**config.mk**
```make
export PLATFORM = ihp-sg13g2
export DESIGN_NAME = dual_issue_scheduler
export DESIGN_NICKNAME = d
export VERILOG_FILES = /design/src/rtl/sched_pkg.sv /design/src/rtl/issue_fifo.sv /design/src/rtl/dual_issue_scheduler.sv
export SDC_FILE = /design/constraint.sdc
export NUM_CORES = 1
export LEC_CHECK = 0
export ABC_CLOCK_PERIOD_IN_PS = 3230
export BUFFER_PORTS_ARGS = -buffer_cell sg13g2_buf_2
export CORE_MARGIN = 30
export CORE_UTILIZATION = 60
export DETAILED_ROUTE_END_ITERATION = 10
export HOLD_SLACK_MARGIN = 0.1
export MAX_ROUTING_LAYER = Metal4
export PLACE_DENSITY = 0.82
export SYNTH_ARGS = -nofsm -noshare
export SYNTH_HDL_FRONTEND = slang
export SYNTH_HIERARCHICAL = 1
export SYNTH_SLANG_ARGS = --single-unit
```
**constraint.sdc**
```tcl
create_clock -name clk -period 3.23 [get_ports clk]
set_input_delay 0.4845 -clock clk [delete_from_list [all_inputs] [get_ports clk]]
set_output_delay 0.4845 -clock clk [all_outputs]
set_load 0.05 [all_outputs]
```
**src/rtl/sched_pkg.sv**
```systemverilog
// +----------------------------------------------------------------------------+
// | sched_pkg: shared constants, state encoding and slot-2 hazard check.        |
// | Revision: 1.0                                                              |
// +----------------------------------------------------------------------------+
`default_nettype none

package sched_pkg;

    localparam int          c_instr_w = 32;
    localparam logic [31:0] c_nop     = 32'h0000_0000;

    localparam int c_rd_msb  = 25;
    localparam int c_rd_lsb  = 21;
    localparam int c_rs1_msb = 20;
    localparam int c_rs1_lsb = 16;
    localparam int c_rs2_msb = 15;
    localparam int c_rs2_lsb = 11;

    typedef logic [1:0] sched_state_e;
    localparam sched_state_e c_st_idle  = 2'd0;
    localparam sched_state_e c_st_run   = 2'd1;
    localparam sched_state_e c_st_flush = 2'd2;

    // b may not pair with a when it touches the register a writes (r0 never conflicts).
    function automatic logic has_hazard(input logic [c_instr_w-1:0] a,
                                        input logic [c_instr_w-1:0] b);
        logic [4:0] a_rd;
        a_rd = a[c_rd_msb:c_rd_lsb];
        return (a != c_nop) && (a_rd != 5'd0) &&
               ((b[c_rs1_msb:c_rs1_lsb] == a_rd) ||
                (b[c_rs2_msb:c_rs2_lsb] == a_rd) ||
                (b[c_rd_msb:c_rd_lsb]   == a_rd));
    endfunction

endpackage

`default_nettype wire

```
**src/rtl/issue_fifo.sv**
```systemverilog
// +----------------------------------------------------------------------------+
// | issue_fifo: circular instruction buffer, one push and 0/1/2 pops per cycle. |
// | Revision: 1.0                                                              |
// +----------------------------------------------------------------------------+
`default_nettype none

module issue_fifo #(
    parameter int DEPTH = 8,
    parameter int W     = 32
) (
    input  logic                       clk,
    input  logic                       rst_n,
    input  logic                       clear_i,
    input  logic                       push_i,
    input  logic [W-1:0]               data_i,
    input  logic [1:0]                 pop_n_i,
    output logic [W-1:0]               head0_o,
    output logic [W-1:0]               head1_o,
    output logic [$clog2(DEPTH):0]     count_o
);

    localparam int c_addr_w = $clog2(DEPTH);
    localparam int c_cnt_w  = c_addr_w + 1;

    logic [W-1:0]          mem_q [DEPTH];
    logic [c_addr_w-1:0]   wr_ptr_q;
    logic [c_addr_w-1:0]   rd_ptr_q;
    logic [c_addr_w-1:0]   w_rd_next;
    logic [c_cnt_w-1:0]    count_q;

    assign w_rd_next = rd_ptr_q + c_addr_w'(1);
    assign head0_o   = mem_q[rd_ptr_q];
    assign head1_o   = mem_q[w_rd_next];
    assign count_o   = count_q;

    always_ff @(posedge clk) begin
        if (push_i && !clear_i) begin
            mem_q[wr_ptr_q] <= data_i;
        end
    end

    // Pointers wrap naturally because DEPTH is a power of two.
    always_ff @(posedge clk or negedge rst_n) begin
        if (!rst_n) begin
            wr_ptr_q <= '0;
            rd_ptr_q <= '0;
            count_q  <= '0;
        end else if (clear_i) begin
            wr_ptr_q <= '0;
            rd_ptr_q <= '0;
            count_q  <= '0;
        end else begin
            wr_ptr_q <= wr_ptr_q + c_addr_w'(push_i);
            rd_ptr_q <= rd_ptr_q + c_addr_w'(pop_n_i);
            count_q  <= count_q + c_cnt_w'(push_i) - c_cnt_w'(pop_n_i);
        end
    end

endmodule

`default_nettype wire

```
**src/rtl/dual_issue_scheduler.sv**
```systemverilog
// +----------------------------------------------------------------------------+
// | dual_issue_scheduler: packs a single-wide stream into two issue slots.      |
// | Optional SCHED_STATS_EN adds saturating dual/single/stall counters.         |
// | Revision: 1.0                                                              |
// +----------------------------------------------------------------------------+
`default_nettype none

module dual_issue_scheduler
    import sched_pkg::*;
#(
    parameter int DEPTH   = 8,
    parameter int INSTR_W = 32,
    parameter int PC_W    = 5
) (
    input  logic                 clk,
    input  logic                 rst_n,
    input  logic [INSTR_W-1:0]   instr_i,
    input  logic                 instr_valid_i,
    output logic                 instr_ready_o,
    input  logic                 stall_i,
    input  logic                 flush_i,
    output logic [INSTR_W-1:0]   instruction_1_o,
    output logic [INSTR_W-1:0]   instruction_2_o,
    output logic [1:0]           issue_cnt_o,
    output logic [PC_W-1:0]      issue_pc_o
`ifdef SCHED_STATS_EN
    ,
    output logic [31:0]          stat_dual_o,
    output logic [31:0]          stat_single_o,
    output logic [31:0]          stat_stall_o
`endif
);

    localparam int                 c_cnt_w = $clog2(DEPTH) + 1;
    localparam logic [c_cnt_w-1:0] c_depth = c_cnt_w'(DEPTH);

    logic [INSTR_W-1:0] w_head0, w_head1;
    logic [c_cnt_w-1:0] w_count, w_count_d;
    logic               w_push, w_issue, w_hazard, w_dual;
    logic [1:0]         w_pop_n;

    sched_state_e       state_q, state_d;
    logic               init_q;
    logic [INSTR_W-1:0] slot1_q, slot1_d, slot2_q, slot2_d;
    logic [1:0]         cnt_q, cnt_d;
    logic [PC_W-1:0]    pc_q, pc_d;

    // init_q keeps ready low for the first cycle after reset release.
    assign instr_ready_o = init_q && (w_count < c_depth) && (state_q != c_st_flush) && !flush_i;
    assign w_push        = instr_valid_i && instr_ready_o;
    assign w_hazard      = has_hazard(w_head0, w_head1);
    assign w_issue       = !flush_i && !stall_i && (state_q == c_st_run) && (w_count != '0);
    assign w_dual        = w_issue && (w_count >= c_cnt_w'(2)) && !w_hazard;
    assign w_pop_n       = w_dual ? 2'd2 : (w_issue ? 2'd1 : 2'd0);
    assign w_count_d     = w_count + c_cnt_w'(w_push) - c_cnt_w'(w_pop_n);

    issue_fifo #(
        .DEPTH (DEPTH),
        .W     (INSTR_W)
    ) u_fifo (
        .clk     (clk),
        .rst_n   (rst_n),
        .clear_i (flush_i),
        .push_i  (w_push),
        .data_i  (instr_i),
        .pop_n_i (w_pop_n),
        .head0_o (w_head0),
        .head1_o (w_head1),
        .count_o (w_count)
    );

    // IDLE looks at the registered count, so a fresh entry waits one cycle before issuing.
    always_comb begin
        state_d = state_q;
        if (flush_i) begin
            state_d = c_st_flush;
        end else begin
            case (state_q)
                c_st_idle: if (w_count != '0)   state_d = c_st_run;
                c_st_run:  if (w_count_d == '0) state_d = c_st_idle;
                default:                        state_d = c_st_idle;
            endcase
        end
    end

    always_comb begin
        slot1_d = slot1_q;
        slot2_d = slot2_q;
        cnt_d   = cnt_q;
        pc_d    = pc_q;
        if (flush_i) begin
            slot1_d = '0;
            slot2_d = '0;
            cnt_d   = 2'd0;
        end else if (!stall_i) begin
            slot1_d = w_issue ? w_head0 : '0;
            slot2_d = w_dual  ? w_head1 : '0;
            cnt_d   = w_pop_n;
            pc_d    = pc_q + PC_W'(w_pop_n);
        end
    end

    always_ff @(posedge clk or negedge rst_n) begin
        if (!rst_n) begin
            state_q <= c_st_idle;
            init_q  <= 1'b0;
            slot1_q <= '0;
            slot2_q <= '0;
            cnt_q   <= 2'd0;
            pc_q    <= '0;
        end else begin
            state_q <= state_d;
            init_q  <= 1'b1;
            slot1_q <= slot1_d;
            slot2_q <= slot2_d;
            cnt_q   <= cnt_d;
            pc_q    <= pc_d;
        end
    end

    assign instruction_1_o = slot1_q;
    assign instruction_2_o = slot2_q;
    assign issue_cnt_o     = cnt_q;
    assign issue_pc_o      = pc_q;

`ifdef SCHED_STATS_EN
    logic [31:0] stat_dual_q, stat_single_q, stat_stall_q;
    logic        w_split;

    assign w_split = w_issue && (w_count >= c_cnt_w'(2)) && w_hazard;

    always_ff @(posedge clk or negedge rst_n) begin
        if (!rst_n) begin
            stat_dual_q   <= '0;
            stat_single_q <= '0;
            stat_stall_q  <= '0;
        end else begin
            if (w_dual && (stat_dual_q != '1))
                stat_dual_q <= stat_dual_q + 32'd1;
            if (w_issue && !w_dual && (stat_single_q != '1))
                stat_single_q <= stat_single_q + 32'd1;
            if ((stall_i || w_split) && (stat_stall_q != '1))
                stat_stall_q <= stat_stall_q + 32'd1;
        end
    end

    assign stat_dual_o   = stat_dual_q;
    assign stat_single_o = stat_single_q;
    assign stat_stall_o  = stat_stall_q;
`endif

endmodule

`default_nettype wire

```
==> impl_metrics.csv, run 1 <==
group,metric,value,unit
status,status,"finished, final reports clean",
floorplan,die_area,83400,µm²
synth,seq_area_frac_synth,53.1,%
critical_path,cp-end-kind,"flop",
final_layout,syn_to_final_growth,15.2,%
pwr,power,10000,µW
pwr,powerDensity,277,nW/µm²
timing,slew_viol_final,0,
pwr,p_leak,1.24,µW
flow_run,cap_violations,0,
clock_network,cts_tree,"built",
critical_path,reg2regPathDepth,12,
route,firstDrtPassIters,4,
timing,fmax,0.338,GHz
final_layout,final_cell_count_no_fill,1672,
final_layout,nets,1705,
pwr,p_switching,1530,µW
route,via_per_inst,6.23,
clock_network,cts.reportedPaths.clkPinSlew,0.03,ns
synth,synth_top_cell_by_area,"dfrbpq_1",
clock_network,htreeDepth,3,
clock_network,postCtsHoldBufs,0,
critical_path,crit_path_frequent_cell,"buf_1",
global_route,grt_pass1_vias,11402,
final_layout,utilization,69.8,%
timing,rsz0062_at_grt,"false",
final_layout,seq_area,16700,µm²
timing,finalSetupViolCount,0,
timing,setup_ws,0.269,ns
route,drc,0,
critical_path,crit-reg2reg-launch,"u_fifo/rd_ptr_q[1]",
pwr,p_comb_share,4.9,%
global_route,gr-total-overflow,0,
timing,slew-limit-headroom,68.9,%
timing,period_share,91.7,%
route,via_count,10417,
synth,synth_area_leaders,"dfrbpq_1 53%, mux2_1 25%, mux4_1 7.9%",
global_route,grt_start_max_net_pins,9,
timing,fanout_violations,0,
pwr,internal_power,8470,µW
timing,setup_tns,0,ns
synth,yosysWarnings,4,
synth,synth.ff_latch_count,340,
final_layout,drive_gt1_share,11.6,%
clock_network,clkSinkCount,340,
critical_path,critical_path_required,3.43,ns
critical_path,cpMaxStageDelayCell,"mux4_1",
final_layout,multi_input_comb_area,13000,µm²
min_path,whs_path_depth,1,
critical_path,path_cells,"buf_1, buf_1, mux2_1, mux4_1, nor4_2, a221oi_1, a22oi_1, and4_1, buf_2, buf_1, buf_1, a21o_1",
synth,synth_top_area_share,53.1,%
min_path,hp-start,"issue_pc_o[4]",
floorplan,initial_core_util,60.6,%
floorplan,nWellTaps,0,
synth,yosysMostFrequentCell,"mux2_1",
critical_path,path_class,"flop to flop",
route,drtIter0Drc,430,
floorplan,io_pins,109,
timing,period_needed,2.96,ns
place,hpwlAfterDp,42.2,mm
timing,finalHoldViolations,0,
route,ant_nets,0,
synth,netlist_area,31400,µm²
critical_path,path_max_fanout,8,
place,numPortBuffers,108,
min_path,hold_path_end,"issue_pc_o[4]",
place,dpl.cell_count,1614,
route,wl,56.0,mm
synth,synth_ff_type,"dfrbpq_1",
timing,finalClockSkew,0.00906,ns
global_route,antenna_found_initial,0,
synth,synthDistinctLibCells,41,
pwr,switching_share,15.3,%
global_route,grt_usage,11.9,%
critical_path,worstReg2RegEnd,"instruction_2_o[29]",
global_route,grt_pass1_wl,84.9,mm
clock_network,clk_latency,0.32,ns
clock_network,cts_resized,0,
critical_path,startpoint_type,"flop",
floorplan,dieHeight,289,µm
route,wl_per_cell,33.5,µm
synth,syn_area_per_cell,25.4,µm²
critical_path,slowest_delay,0.33,ns
critical_path,arrival,3.16,ns
pwr,power.share.clock,35.9,%
pwr,seqPwrFrac,59.2,%
clock_network,cts_post_setup_buffers_inserted,0,
clock_network,cts_buffers,52,
final_layout,antenna_cells,0,
clock_network,clockRootBuffer,"buf_8",
floorplan,die_w,289,µm
final_layout,num-fill-cells,2124,
min_path,worstHoldPathType,"flop to flop",
timing,tightest_slew,0.781,ns
clock_network,cts.path.max_buffers,3,
synth,synth_common_cells,"438 x mux2_1, 340 x dfrbpq_1, 65 x mux4_1, 56 x buf_1, 38 x and2_1",
place,gp_congestion,0.630,
place,place_worst_setup_slack,0.337,ns
pwr,ir_drop,3.80,mV
floorplan,num_rows,60,
critical_path,rrSetupSlack,0.27,ns
floorplan,core_area,51800,µm²
synth,netlist_instances,1236,
-- state kept, by name (all words and copies together), names as in the netlist --
| name | count |
|---|---|
| u_fifo/rd_ptr_q | 3 |
| issue_pc_o | 5 |
| init_q | 1 |
| state_q | 2 |
| u_fifo/mem_q | 256 |
| u_fifo/wr_ptr_q | 3 |
| instruction_2_o | 32 |
| u_fifo/count_o | 4 |
| issue_cnt_o | 2 |
| instruction_1_o | 32 |
-- worst max-delay path: cells and delay by family (launching register included) --
kind | cells | cell delay (ns)
buf+inv | 5 | 1.08
mux | 2 | 0.53
simple gates | 2 | 0.53
compound gates | 3 | 0.50
flops | 1 | 0.20
-- worst max path at each step --
stage / from / to / slack, ns / cells after the start
floorplan: u_fifo/rd_ptr_q[1] / u_fifo/count_o[3] / 0.71 / 16
global placement: u_fifo/rd_ptr_q[1] / instruction_2_o[28] / 0.46 / 12
detailed placement: u_fifo/rd_ptr_q[1] / instruction_2_o[30] / 0.34 / 12
CTS: u_fifo/rd_ptr_q[1] / instruction_2_o[29] / 0.33 / 12
global route: u_fifo/rd_ptr_q[1] / instruction_2_o[30] / 0.14 / 13
finish: u_fifo/rd_ptr_q[1] / instruction_2_o[29] / 0.27 / 12
-- layout make-up --
cell class,instances,area share (%)
flip-flops and latches,340,46.1
multi-input cells,741,36.1
clock buffers,57,6.61
repair buffers,240,5.51
tie cells,257,5.16
inverters,36,0.547
clock inverters,1,0.0301
-- power by group through the flow --
stage               combinational (µW)  sequential (µW)  clock, µW
global route                       529             5930       3750
global placement                   468             5970          0
CTS                                480             5920       3610
finish                             486             5930       3590
detailed placement                 478             5970          0
floorplan                          372             5950          0
-- layout by cell type (no fill, tap or decap), types with 2 or more instances in the layout --
cell type	synthesis	routed
mux2_1	438	438
dfrbpq_1	340	340
tiehi	2	257
buf_1	56	121
buf_2	27	116
mux4_1	65	65
buf_16	2	48
and2_1	38	38
a22oi_1	36	36
inv_1	35	35
a21o_1	34	34
xor2_1	18	18
nor2_1	15	15
a21oi_1	15	15
buf_8	29	11
xnor2_1	10	10
nor2b_1	8	8
nand2_1	8	8
nor3_1	7	7
nand3_1	6	6
o21ai_1	6	6
nand2b_1	5	5
nand3b_1	4	4
nor3_2	4	4
nor4_1	3	3
nor4_2	3	3
a221oi_1	3	3
nand2b_2	2	2
mux2_2	2	2
nor2_2	2	2
-- routing by layer --
layer	GRT usage (%)	routed length (µm)
Metal3	13.9	25000
Metal5	-	0
Metal2	21.2	30500
Metal4	0.0709	603
-- logic make-up after synthesis --
kind of cell	count (synthesis)	synth area share, %
mux	505	33.3
flops	340	53.1
buf+inv	153	5.31
simple gates	114	3.57
compound gates	94	3.37
xor+xnor	28	1.29
other cells	2	0.0462
-- through the flow --
step | hold slack, ns | area (µm²)
2_1_floorplan | 0.298 | 33200
3_3_place_gp | 0.272 | 33800
3_5_place_dp | 0.276 | 33800
4_1_cts | 0.286 | 36200
5_1_grt | 0.310 | 36200
6_report | 0.284 | 36200
No activity file was read; power rests on OpenSTA's default activity.
==> run 2: changes to the inputs <==
REMOVE_ABC_BUFFERS = 1   (was default)
==> run 2 against run 1 <==
Compared with the run above:
- total power down 0.18%
- die area unchanged
- wire length down 1.3%
- register-to-register slack better by 0.03 ns
- highest routed layer unchanged
- flip-flop and latch count unchanged
- critical path depth up 2
- largest cell class unchanged
- first-iteration DRC count up 9.5%
- non-clock buffer count up 1
- worst hold slack worse by 0.0028 ns
- cell count about the same
==> impl_metrics.csv, run 2 (synthesis results as in run 1) <==
group,metric,value,unit
global_route,grt_pass1_vias,11520,
clock_network,postCtsHoldBufs,0,
floorplan,core_area,51800,µm²
clock_network,clockRootBuffer,"buf_8",
place,place_worst_setup_slack,0.343,ns
final_layout,largest_reg_flops,256,
route,via_per_inst,6.21,
route,ant_nets,0,
pwr,ir_drop,4.66,mV
critical_path,worstReg2RegEnd,"u_fifo/rd_ptr_q[1]",
timing,finalHoldViolations,0,
critical_path,crit-reg2reg-launch,"u_fifo/rd_ptr_q[1]",
clock_network,htreeDepth,3,
timing,fanout_violations,0,
floorplan,die_w,289,µm
floorplan,num_rows,60,
clock_network,cts.reportedPaths.clkPinSlew,0.03,ns
global_route,grt_start_max_net_pins,9,
timing,slew-limit-headroom,81.4,%
final_layout,nets,1706,
floorplan,io_pins,109,
flow_run,cap_violations,0,
timing,rsz0062_at_grt,"false",
floorplan,initial_core_util,60.6,%
final_layout,design_area,36100,µm²
timing,tightest_slew,0.467,ns
route,wl_per_cell,33.1,µm
place,gp_congestion,0.633,
final_layout,final_cell_mix,"438 x mux2_1, 340 x dfrbpq_1, 257 x tiehi",
place,numPortBuffers,108,
route,wl,55.3,mm
place,hpwlAfterDp,41.8,mm
clock_network,clkSinkCount,340,
clock_network,cts_buffers,52,
final_layout,final_common_cell,"mux2_1",
floorplan,nWellTaps,0,
clock_network,cts.path.max_buffers,3,
floorplan,die_area,83400,µm²
global_route,antenna_found_initial,0,
global_route,gr-total-overflow,0,
clock_network,cts_resized,0,
route,firstDrtPassIters,4,
critical_path,reg2regPathDepth,14,
critical_path,arrival,3.13,ns
critical_path,crit_end,"u_fifo/rd_ptr_q[1]",
critical_path,critical_path_required,3.42,ns
timing,fmax,0.341,GHz
critical_path,path_max_fanout,8,
route,via_count,10383,
critical_path,crit_path_frequent_cell,"buf_1",
critical_path,path_cells,"buf_1, buf_1, buf_1, mux2_1, mux4_1, nand2_1, a221oi_1, a22oi_1, and4_1, buf_1, buf_1, xnor2_1, xnor2_1, nor2_1",
critical_path,slowest_delay,0.30,ns
pwr,p_leak,1.23,µW
timing,finalClockSkew,0.00903,ns
floorplan,dieHeight,289,µm
critical_path,path_class,"flop to flop",
critical_path,crit_start,"u_fifo/rd_ptr_q[1]",
final_layout,utilization,69.7,%
place,dpl_cell_area,33700,µm²
timing,finalSetupViolCount,0,
clock_network,clk_latency,0.32,ns
critical_path,cpMaxStageDelayCell,"and4_1",
final_layout,antenna_cells,0,
pwr,powerDensity,276,nW/µm²
timing,period_share,90.9,%
timing,slew_viol_final,0,
critical_path,rrSetupSlack,0.29,ns
route,drtIter0Drc,471,
timing,setup_ws,0.294,ns
timing,period_needed,2.94,ns
critical_path,cp-end-kind,"flop",
status,status,"finished, final reports clean",
clock_network,cts_post_setup_buffers_inserted,0,
global_route,grt_usage,11.8,%
clock_network,cts_tree,"built",
min_path,worstHoldPathType,"flop to flop",
critical_path,startpoint_type,"flop",
route,drc,0,
final_layout,syn_to_final_growth,15.2,%
final_layout,max_flop_register,"u_fifo/mem_q",
timing,timing.hold.ws,0.281,ns
global_route,grt_pass1_wl,84.9,mm
final_layout,drive_gt1_share,11.7,%
[run 2: worst min-delay path by stage]
stage,to,start,slack [ns],depth (start not counted)
finish,issue_pc_o[4],issue_pc_o[4],0.28,1
floorplan,u_fifo/mem_q[7][0],u_fifo/mem_q[7][0],0.30,1
CTS,issue_pc_o[4],issue_pc_o[4],0.29,1
global route,issue_pc_o[4],issue_pc_o[4],0.29,1
detailed placement,issue_pc_o[4],issue_pc_o[4],0.28,1
global placement,issue_pc_o[4],issue_pc_o[4],0.27,1
[run 2: through the flow]
| step | TNS [ns] | std cells | total power [µW] |
|---|---|---|---|
| final | 0 | 1673 | 9980 |
| after global routing | 0 | 1673 | 10200 |
| after floorplan | -160.50 | 1374 | 6290 |
| after CTS | 0 | 1673 | 9990 |
| after global placement | 0 | 1615 | 6430 |
| after detailed placement | 0 | 1615 | 6440 |
[run 2: layout make-up]
type                       count  area (µm²)
sequential                   340       16700
fill                        2180       15700
inverter                      36         198
tie                          257        1870
timing repair buffer         241        1970
clock inverter                 1        10.9
clock buffer                  57        2390
multi-input combinational    741       13000
[run 2: metal layers]
| metal | track usage, % | vias to the layer above | wire (µm) |
|---|---|---|---|
| Metal1 | - | 5444 | - |
| Metal2 | 20.4 | 4861 | 29300 |
| Metal3 | 14.3 | 78 | 25500 |
| Metal4 | 0 | 0 | 448 |
| Metal5 | - | - | 0 |
[run 2: power breakdown]
group / total, µW / internal (µW) / switching, µW
registers: 5930 / 5860 / 62.1
logic: 480 / 253 / 226
clock network: 3580 / 2350 / 1220
total: 9980 / 8470 / 1510
[run 2: critical path: cells and delay by family, from the launching register on]
family          cells  cell delay (ns)
compound gates      2             0.22
simple gates        3             0.43
flops               1             0.26
buf+inv             5             1.14
mux                 2             0.49
xor+xnor            2             0.26
==> run 3: changes to the inputs <==
ABC_CLOCK_PERIOD_IN_PS = 3400   (was 3230)
clock period = 3.4 ns   (was 3.23 ns; I/O delays follow)
==> run 3 against run 2 <==
Compared with the run above:
- sequential share of layout area grew 0.081 points
- flip-flop and latch count is the same
- global-route usage grew 0.33 points
- die area is the same
- core utilization shrank 0.12 points
- via count grew 2.0%
- critical path depth shrank 1
- sequential power shrank 5.1%
- combinational power shrank 4%
- largest cell class unchanged
==> impl_metrics.csv, run 3 (synthesis results as in run 1) <==
group,metric,value,unit
status,status,"finished, final reports clean",
final_layout,syn_to_final_growth,14.9,%
global_route,antenna_found_initial,0,
global_route,grt_pass1_vias,11434,
timing,rsz0062_at_grt,"false",
route,top_layer_used,"Metal4",
route,wl_metal3,25.7,mm
floorplan,io_pins,109,
place,dpl_cell_area,33700,µm²
clock_network,cts_resized,0,
pwr,powerDensity,263,nW/µm²
floorplan,nWellTaps,0,
floorplan,core_area,51800,µm²
pwr,ir_drop,2.98,mV
clock_network,htreeDepth,3,
critical_path,path_max_fanout,8,
global_route,grt_usage,12.1,%
critical_path,crit-reg2reg-launch,"u_fifo/rd_ptr_q[1]",
final_layout,drive_gt1_share,11.3,%
route,dr_wl_metal4,943,µm
critical_path,path_class,"flop to flop",
clock_network,cts_tree,"built",
critical_path,arrival,3.18,ns
place,hpwlAfterDp,42.4,mm
final_layout,nets,1700,
route,wl_per_cell,34.4,µm
critical_path,crit_end,"u_fifo/count_o[3]",
timing,period_needed,2.99,ns
final_layout,final_cell_mix,"438 x mux2_1, 340 x dfrbpq_1, 257 x tiehi",
timing,slew_viol_final,0,
clock_network,postCtsHoldBufs,0,
place,place_worst_setup_slack,0.484,ns
clock_network,clk_latency,0.32,ns
place,numPortBuffers,108,
timing,finalClockSkew,0.00710,ns
critical_path,startpoint_type,"flop",
floorplan,num_rows,60,
final_layout,antenna_cells,0,
route,drtIter0Drc,464,
critical_path,worstReg2RegEnd,"u_fifo/count_o[3]",
route,via_per_inst,6.35,
final_layout,num-fill-cells,2109,
route,drc,0,
floorplan,initial_core_util,60.6,%
critical_path,cp-end-kind,"flop",
critical_path,crit_start,"u_fifo/rd_ptr_q[1]",
global_route,grt_pass1_wl,86.4,mm
final_layout,design_area,36100,µm²
final_layout,max_flop_register,"u_fifo/mem_q",
floorplan,die_w,289,µm
floorplan,dieHeight,289,µm
final_layout,final_common_cell,"mux2_1",
pwr,p_leak,1.25,µW
place,gp_congestion,0.635,
min_path,worstHoldPathType,"flop to flop",
timing,fanout_violations,0,
clock_network,cts.reportedPaths.clkPinSlew,0.03,ns
timing,slew-limit-headroom,81.0,%
timing,finalHoldViolations,0,
route,drt-metal2-wl,30.7,mm
timing,setup_ws,0.413,ns
route,ant_nets,0,
final_layout,largest_reg_flops,256,
route,wl,57.3,mm
timing,finalSetupViolCount,0,
critical_path,critical_path_required,3.60,ns
global_route,gr-total-overflow,0,
timing,tightest_slew,0.476,ns
flow_run,cap_violations,0,
clock_network,clkSinkCount,340,
critical_path,rrSetupSlack,0.41,ns
clock_network,cts_buffers,52,
route,via_count,10592,
clock_network,clockRootBuffer,"buf_8",
global_route,grt_start_max_net_pins,9,
route,firstDrtPassIters,4,
timing,fmax,0.335,GHz
min_path,hp-start,"issue_pc_o[4]",
critical_path,reg2regPathDepth,13,
timing,period_share,87.8,%
floorplan,die_area,83400,µm²
clock_network,cts.path.max_buffers,3,
clock_network,cts_post_setup_buffers_inserted,0,
run 3: changes by cell type in the layout (fill, tap and decap cells not counted), sizes merged:
cell,delta
buf,-6
run 3: stage by stage:
stage | std cells | TNS (ns) | hold WS, ns | power (µW) | utilization [%]
after floorplan | 1374 | -147.07 | 0.298 | 5980 | -
after global routing | 1667 | 0 | 0.292 | 9700 | 69.6
after CTS | 1667 | 0 | 0.286 | 9500 | 69.6
final | 1667 | 0 | 0.281 | 9500 | 69.6
after global placement | 1609 | 0 | 0.271 | 6110 | 65.0
after detailed placement | 1609 | 0 | 0.276 | 6130 | 65.0
run 3: where the power goes:
| group | switching [µW] | internal, µW | total, µW |
|---|---|---|---|
| Clock | 1170 | 2240 | 3410 |
| Combinational | 221 | 240 | 462 |
| Sequential | 62.0 | 5570 | 5630 |
| Total | 1450 | 8050 | 9500 |
run 3: metal layers:
layer	up-vias	GRT usage, %
Metal1	5429	-
Metal2	5023	21.6
Metal4	0	0
Metal3	140	14.2
Metal5	-	-
run 3: layout make-up:
type | instances | area [µm²] | area share [%]
flip-flops and latches | 340 | 16700 | 46.2
multi-input cells | 741 | 13000 | 36.2
clock buffers | 57 | 2390 | 6.62
repair buffers | 235 | 1910 | 5.30
tie cells | 257 | 1870 | 5.17
inverters | 36 | 198 | 0.548
clock inverters | 1 | 10.9 | 0.0302
run 3: worst min path at each step:
stage	endpoint	slack (ns)	cells past startpoint
2_1_floorplan	u_fifo/mem_q[7][0]	0.30	1
6_report	issue_pc_o[4]	0.28	1
5_1_grt	issue_pc_o[4]	0.29	1
3_3_place_gp	issue_pc_o[4]	0.27	1
3_5_place_dp	issue_pc_o[4]	0.28	1
4_1_cts	issue_pc_o[4]	0.29	1
run 3: critical path, stage by stage (launching register included):
cell and delay (ns):
dfrbpq_1 0.28, buf_1 0.24, buf_1 0.22, mux2_1 0.21
mux4_1 0.30, nor4_2 0.23, a221oi_1 0.15, a22oi_1 0.13
and4_1 0.30, buf_1 0.22, nor2b_1 0.10, and3_1 0.11
a221oi_1 0.18, mux2_1 0.19
